===== src/rtl/gg_fpga_pkg.sv =====
`default_nettype none
// +----------------------------------------------------------------------+
// | gg_fpga : shared types for the trigger window controller             |
// | Rev 1.0                                                              |
// +----------------------------------------------------------------------+
package gg_fpga;

  typedef enum logic [1:0] {
    STATIC          = 2'd0,
    BOUNCE_BACK     = 2'd1,
    HIT_WIDTH_SHIFT = 2'd2
  } trigger_mode_t;

  typedef enum logic [1:0] {
    IDLE = 2'd0,
    RUN  = 2'd1,
    COOL = 2'd2
  } trig_win_state_t;

endpackage
`default_nettype wire


===== src/rtl/trigger_window_gen.sv =====
`default_nettype none
// +----------------------------------------------------------------------+
// | trigger_window_gen : phase counter, hit window and bounce/width logic |
// | Rev 1.0                                                              |
// +----------------------------------------------------------------------+
module trigger_window_gen
  import gg_fpga::*;
#(
  parameter int PHASE_W = 8
) (
  input  logic               clk,
  input  logic               rst_n,
  input  logic               load,
  input  logic               advance,
  input  logic               hit_accept,
  input  logic               hit_reject,
  input  logic               busy,
  input  trigger_mode_t      cfg_mode,
  input  logic [PHASE_W-1:0] cfg_period,
  input  logic [PHASE_W-1:0] cfg_pos,
  input  logic [PHASE_W-1:0] cfg_width,
  input  logic [PHASE_W-1:0] cfg_step,
  output logic [PHASE_W-1:0] win_pos,
  output logic [PHASE_W-1:0] win_width,
  output logic               window_open
);

  typedef logic [PHASE_W:0] ext_t;

  trigger_mode_t      mode_q;
  logic [PHASE_W-1:0] period_q;
  logic [PHASE_W-1:0] step_q;
  logic [PHASE_W-1:0] width_lim_q;
  logic [PHASE_W-1:0] phase_q;
  logic               dir_down_q;

  logic [PHASE_W-1:0] period_in;
  logic [PHASE_W-1:0] pos_in;
  logic [PHASE_W-1:0] room_in;
  logic [PHASE_W-1:0] width_in;

  // Sanitised configuration: period >= 1, window kept inside one period.
  always_comb begin
    period_in = (cfg_period == '0) ? PHASE_W'(1) : cfg_period;
    pos_in    = (cfg_pos > period_in - PHASE_W'(1)) ? period_in - PHASE_W'(1) : cfg_pos;
    room_in   = period_in - pos_in;
    width_in  = (cfg_width > room_in) ? room_in : cfg_width;
  end

  logic wrap;
  assign wrap = advance && (phase_q == period_q - PHASE_W'(1));

  ext_t               upper;
  ext_t               up_sum;
  logic [PHASE_W-1:0] bounce_pos;
  logic               bounce_flip;

  always_comb begin
    upper       = ext_t'(period_q) - ext_t'(win_width);
    up_sum      = ext_t'(win_pos) + ext_t'(step_q);
    bounce_pos  = win_pos;
    bounce_flip = 1'b0;
    if (!dir_down_q) begin
      if (up_sum > upper) begin
        bounce_pos  = upper[PHASE_W-1:0];
        bounce_flip = 1'b1;
      end else begin
        bounce_pos  = up_sum[PHASE_W-1:0];
      end
    end else if (step_q > win_pos) begin
      bounce_pos  = '0;
      bounce_flip = 1'b1;
    end else begin
      bounce_pos  = win_pos - step_q;
    end
  end

  logic [PHASE_W-1:0] room_now;
  logic [PHASE_W-1:0] grow_cap;
  ext_t               grow_sum;
  logic [PHASE_W-1:0] grow_w;
  logic [PHASE_W-1:0] shrink_w;

  always_comb begin
    room_now = period_q - win_pos;
    grow_cap = (width_lim_q < room_now) ? width_lim_q : room_now;
    grow_sum = ext_t'(win_width) + ext_t'(step_q);
    grow_w   = (grow_sum > ext_t'(grow_cap)) ? grow_cap : grow_sum[PHASE_W-1:0];
    shrink_w = (ext_t'(win_width) > ext_t'(step_q) + ext_t'(1)) ? win_width - step_q
                                                                  : PHASE_W'(1);
  end

  ext_t win_end;
  always_comb begin
    win_end     = ext_t'(win_pos) + ext_t'(win_width);
    window_open = busy && (win_width != '0) && (phase_q >= win_pos)
                  && (ext_t'(phase_q) < win_end);
  end

  always_ff @(posedge clk or negedge rst_n) begin
    if (!rst_n) begin
      mode_q      <= STATIC;
      period_q    <= PHASE_W'(1);
      step_q      <= '0;
      width_lim_q <= '0;
      phase_q     <= '0;
      dir_down_q  <= 1'b0;
      win_pos     <= '0;
      win_width   <= '0;
    end else if (load) begin
      mode_q      <= cfg_mode;
      period_q    <= period_in;
      step_q      <= cfg_step;
      width_lim_q <= width_in;
      phase_q     <= '0;
      dir_down_q  <= 1'b0;
      win_pos     <= pos_in;
      win_width   <= width_in;
    end else begin
      if (advance) begin
        phase_q <= wrap ? '0 : phase_q + PHASE_W'(1);
      end
      if (wrap && mode_q == BOUNCE_BACK) begin
        win_pos <= bounce_pos;
        if (bounce_flip) begin
          dir_down_q <= ~dir_down_q;
        end
      end
      if (mode_q == HIT_WIDTH_SHIFT) begin
        if (hit_accept) begin
          win_width <= shrink_w;
        end else if (hit_reject) begin
          win_width <= grow_w;
        end
      end
    end
  end

endmodule
`default_nettype wire


===== src/rtl/trigger_window_ctrl.sv =====
`default_nettype none
// +----------------------------------------------------------------------+
// | trigger_window_ctrl : run FSM, cool-down and hit counters around a    |
// | moving hit window. GG_FPGA_TRIGGER_MISS_CNT_EN adds miss_count.       |
// | Rev 1.0                                                              |
// +----------------------------------------------------------------------+
module trigger_window_ctrl
  import gg_fpga::*;
#(
  parameter int PHASE_W    = 8,
  parameter int CNT_W      = 16,
  parameter int COOL_TICKS = 4
) (
  input  logic               clk,
  input  logic               rst_n,
  input  trigger_mode_t      cfg_mode,
  input  logic [PHASE_W-1:0] cfg_period,
  input  logic [PHASE_W-1:0] cfg_pos,
  input  logic [PHASE_W-1:0] cfg_width,
  input  logic [PHASE_W-1:0] cfg_step,
  input  logic               start,
  input  logic               stop,
  input  logic               tick,
  input  logic               hit_in,
  output logic               busy,
  output logic               window_open,
  output logic [PHASE_W-1:0] win_pos,
  output logic [PHASE_W-1:0] win_width,
  output logic               hit_ok,
  output logic               hit_miss,
`ifdef GG_FPGA_TRIGGER_MISS_CNT_EN
  output logic [CNT_W-1:0]   miss_count,
`endif
  output logic [CNT_W-1:0]   hit_count
);

  localparam int COOL_N = (COOL_TICKS < 1) ? 1 : COOL_TICKS;
  localparam int COOL_W = $clog2(COOL_N + 1);

  trig_win_state_t   state_q;
  trig_win_state_t   state_d;
  logic [COOL_W-1:0] cool_cnt_q;

  logic load;
  logic advance;
  logic hit_eval;
  logic hit_accept;
  logic hit_reject;
  logic cool_done;

  always_ff @(posedge clk or negedge rst_n) begin
    if (!rst_n) begin
      state_q <= IDLE;
    end else begin
      state_q <= state_d;
    end
  end

  always_comb begin
    state_d = state_q;
    if (stop) begin
      state_d = IDLE;
    end else begin
      case (state_q)
        IDLE:    if (start)      state_d = RUN;
        RUN:     if (hit_accept) state_d = COOL;
        COOL:    if (cool_done)  state_d = RUN;
        default: state_d = IDLE;
      endcase
    end
  end

  // Stop masks every other event in the same cycle.
  always_comb begin
    busy       = (state_q != IDLE);
    load       = (state_q == IDLE) && start && !stop;
    advance    = busy && tick && !stop;
    hit_eval   = (state_q == RUN) && hit_in && !stop;
    hit_accept = hit_eval && window_open;
    hit_reject = hit_eval && !window_open;
    cool_done  = (state_q == COOL) && tick && (cool_cnt_q == COOL_W'(COOL_N - 1));
  end

  always_ff @(posedge clk or negedge rst_n) begin
    if (!rst_n) begin
      cool_cnt_q <= '0;
      hit_ok     <= 1'b0;
      hit_miss   <= 1'b0;
      hit_count  <= '0;
    end else begin
      hit_ok   <= hit_accept;
      hit_miss <= hit_reject;
      if (state_q != COOL) begin
        cool_cnt_q <= '0;
      end else if (tick) begin
        cool_cnt_q <= cool_cnt_q + COOL_W'(1);
      end
      if (load) begin
        hit_count <= '0;
      end else if (hit_accept && hit_count != '1) begin
        hit_count <= hit_count + CNT_W'(1);
      end
    end
  end

`ifdef GG_FPGA_TRIGGER_MISS_CNT_EN
  always_ff @(posedge clk or negedge rst_n) begin
    if (!rst_n) begin
      miss_count <= '0;
    end else if (load) begin
      miss_count <= '0;
    end else if (hit_miss && miss_count != '1) begin
      miss_count <= miss_count + CNT_W'(1);
    end
  end
`endif

  trigger_window_gen #(
    .PHASE_W (PHASE_W)
  ) u_gen (
    .clk         (clk),
    .rst_n       (rst_n),
    .load        (load),
    .advance     (advance),
    .hit_accept  (hit_accept),
    .hit_reject  (hit_reject),
    .busy        (busy),
    .cfg_mode    (cfg_mode),
    .cfg_period  (cfg_period),
    .cfg_pos     (cfg_pos),
    .cfg_width   (cfg_width),
    .cfg_step    (cfg_step),
    .win_pos     (win_pos),
    .win_width   (win_width),
    .window_open (window_open)
  );

endmodule
`default_nettype wire


===== config.mk =====
export PLATFORM = ihp-sg13g2
export DESIGN_NAME = trigger_window_ctrl
export DESIGN_NICKNAME = d
export VERILOG_FILES = /design/src/rtl/gg_fpga_pkg.sv /design/src/rtl/trigger_window_gen.sv /design/src/rtl/trigger_window_ctrl.sv
export SDC_FILE = /design/constraint.sdc
export NUM_CORES = 1
export LEC_CHECK = 0
export BUFFER_PORTS_ARGS = -buffer_cell sg13g2_buf_2
export CORE_MARGIN = 24
export CORE_UTILIZATION = 50
export CTS_CLUSTER_SIZE = 7
export DETAILED_ROUTE_END_ITERATION = 16
export PLACE_DENSITY = 0.76
export SYNTH_ARGS = -nofsm -noshare
export SYNTH_HDL_FRONTEND = slang
export SYNTH_SLANG_ARGS = --single-unit

===== constraint.sdc =====
create_clock -name clk -period 5.3 [get_ports clk]
set_clock_uncertainty 0.05 [all_clocks]
set_input_delay 1.06 -clock clk [delete_from_list [all_inputs] [get_ports clk]]
set_output_delay 1.06 -clock clk [all_outputs]
set_load 0.01 [all_outputs]

==> results.json <==
{
  "status": "complete, but fails checks",
  "violations": "max-fanout violations",
  "r2r_end": "u_gen.win_width[1]",
  "pin_count": 76,
  "syn_inst": 1270,
  "pre_cts_ws_ps": 924,
  "die_height_microns": 223,
  "cp-end-kind": "flip-flop",
  "leakage_nw": 904,
  "synth_nets": 1310,
  "ctsHoldBuffers": 0,
  "drv_fanout": 1,
  "clk_path_buf_depth": 2,
  "grt_overflow_total": 0,
  "grt_pass1_wl_microns": 56600,
  "n_antenna_cell": 0,
  "wl_per_cell_microns": 27.2,
  "firstDrtPassIters": 5,
  "first_iter_violations": 557,
  "min_period_over_period_pct": 78.5,
  "syn2layout_area_growth_pct": 7.37,
  "cpMostUsedCell": "a221oi_1",
  "cp_slowest_stage_delay_ps": 350,
  "layout_setup_ws_ps": 1140,
  "dieArea_sq_um": 49900,
  "postCtsSetupBuffers": 0,
  "min_path_type": "reg2reg",
  "power_w": 0.00336,
  "place.gp.congestion": 0.543,
  "taps": 0,
  "drv_cap": 0,
  "die_x_microns": 223,
  "critPathBufInv": 3,
  "reg2reg_depth": 17,
  "cp.required_ps": 5410,
  "synth_top_cell_area_share_pct": 23.5,
  "utilization_pct": 55.5,
  "grt_usage_pct": 9.48,
  "viasPerCell": 6.74,
  "path_cells": "buf_2 -> buf_1 -> or4_1 -> o21ai_1 -> a221oi_1 -> o21ai_1 -> nand3b_1 -> or2_1 -> a221oi_1 -> buf_1 -> mux2_1 -> a22oi_1 -> nand4_1 -> nand4_1 -> nand3b_1 -> nor4_2 -> a21oi_2 -> mux2_1 -> a221oi_1",
  "holdPathStages": 2,
  "path_clk_slew_ps": 30,
  "startpoint_type": "input pin",
  "place_hpwl_microns": 30000,
  "grt_max_degree": 17,
  "rsz0062_at_grt": "no",
  "cts_sinks": 74,
  "synth_top_area_cell": "dfrbpq_1",
  "tritoncts": "done",
  "worstMarginPinSlew_ps": 581,
  "drive_above_1_share_pct": 7.51,
  "nets": 1381,
  "htreeDepth": 4,
  "setup_violations": 0,
  "ir_drop_uv": 7200,
  "min_period_ps": 4160,
  "fill_cells": 1756,
  "min-delay-start": "u_gen.width_lim_q[4]",
  "clock_latency_ps": 310,
  "path_delay_family": "simple AND/OR/NAND/NOR gates",
  "port_buffers": 75,
  "antenna_found_initial": 0,
  "slew_headroom_pct": 76.8,
  "yosys_warnings": 1,
  "start_util_pct": 51.7,
  "ys_ff_latch": 74,
  "slew_viol_final": 0,
  "hold_viol": 0,
  "core_sq_um": 29800,
  "powerDensity_nw_per_um2": 203,
  "max_freq_mhz": 240,
  "cts_made_buffers": 17,
  "drc": 0,
  "clk_root_buffer_cell": "buf_8",
  "path_class": "in2reg",
  "path_max_fanout": 8,
  "vias": 9070,
  "grt_pass1_vias": 8601,
  "synth_cell_type_count": 34,
  "netlist_top_cells_area": "dfrbpq_1 (24%), o21ai_1 (9.0%), xnor2_1 (6.4%)",
  "crit_arrival_ps": 4270,
  "whs_endpoint": "u_gen.width_lim_q[4]",
  "fp-row-count": 45,
  "syn-cell-area_sq_um": 15400,
  "wl_microns": 36500,
  "final.setup.tns_ps": 0,
  "cts_resized": 0,
  "worstReg2RegStart": "u_gen.period_q[1]",
  "yosysSeqAreaShare_pct": 23.5,
  "reg2reg_slack_ps": 1490,
  "syn_area_per_cell_sq_um": 12.1,
  "cp_slowest_cell": "nand4_1",
  "detail-route-antenna-nets": 0
}
layout make-up:
cell class              count  area (sq um)  area share (%)
multi-input cells        1014         10400            63.1
flip-flops and latches     74          3630            21.9
repair buffers            160          1300            7.85
clock buffers              17           749            4.53
inverters                  74           403            2.44
clock inverters             6          32.7           0.198
sequential cells by signal (all words and copies together), names as in the netlist:
register	flops
u_gen.win_pos	8
u_gen.phase_q	8
state_q	2
u_gen.width_lim_q	8
hit_ok	1
u_gen.step_q	8
u_gen.dir_down_q	1
u_gen.mode_q	2
cool_cnt_q	3
hit_count	16
u_gen.period_q	8
hit_miss	1
u_gen.win_width	8
worst reg2reg max path, stage by stage (launching register included):
cell and delay, ps:
dfrbpq_1 230, buf_1 190, nand2b_1 150, a21oi_2 150, a21oi_1 160, and4_1 130
nor4_1 390, mux2_1 230, o21ai_1 90, o21ai_1 480, mux2_1 290, nor4_1 180
a21oi_1 150, nor3_1 160, or3_1 170, o21ai_1 180, a21o_1 170, a221oi_1 120
cell usage after synthesis:
master,number
o21ai_1,152
nor2_1,132
nand2_1,114
a21oi_1,83
buf_1,77
dfrbpq_1,74
inv_1,74
xnor2_1,68
nor3_1,57
a221oi_1,46
mux2_1,41
xor2_1,41
nand3_1,35
and2_1,33
nand2b_1,33
a21o_1,31
nor2b_1,30
a22oi_1,29
buf_2,20
nor4_1,14
and3_1,13
or2_1,13
nand3b_1,12
or3_1,9
nand4_1,8
and4_1,6
buf_4,6
buf_8,5
or4_1,5
a21oi_2,3
nor4_2,3
nand2b_2,1
nor2_2,1
or3_2,1
worst max-delay path by stage:
stage | start | cells past startpoint | end | slack (ps)
after floorplan | cfg_period[0] | 20 | u_gen.win_width[1] | 1590
after global placement | cfg_period[0] | 19 | u_gen.win_width[1] | 1070
after detailed placement | cfg_period[0] | 19 | u_gen.win_width[1] | 920
after CTS | cfg_period[0] | 19 | u_gen.win_width[1] | 1230
after global routing | cfg_period[0] | 19 | u_gen.win_width[1] | 920
final | cfg_period[0] | 19 | u_gen.win_width[1] | 1140
kinds of logic after synthesis:
group	share of synthesized area, %
simple gates	29.5
compound gates	23.1
buf+inv	8.76
xor+xnor	10.3
flops	23.5
mux	4.83
report_power, final:
part | total, W | internal, W | switching, W
logic | 0.00175 | 0.000710 | 0.00104
registers | 0.000949 | 0.000860 | 0.0000882
clock network | 0.000660 | 0.000455 | 0.000204
per-layer routing:
layer | track usage (%) | vias up | wire length, microns
Metal3 | 15.1 | 383 | 16200
Metal4 | 0.758 | 0 | 2500
Metal2 | 22.9 | 4105 | 17900
Metal5 | 0 | - | 0
Metal1 | - | 4582 | -
through the flow:
step | cell area, sq um | hold WS (ps) | std cells
6_report | 16500 | 254 | 1345
5_1_grt | 16500 | 278 | 1345
4_1_cts | 16500 | 250 | 1345
3_5_place_dp | 15700 | 239 | 1322
3_3_place_gp | 15700 | 232 | 1322
2_1_floorplan | 15400 | 213 | 1270
cells in the final DEF, fill, tap and decap left out, types with 41 or more instances in the layout:
cell and count:
inv_1 80, nor2_1 132, a221oi_1 46, dfrbpq_1 74
nand2_1 114, xnor2_1 68, o21ai_1 152, nor3_1 57
buf_1 85, mux2_1 41, a21oi_1 83, buf_2 75
xor2_1 41
Note: power is estimated with default switching activity, not from simulation.
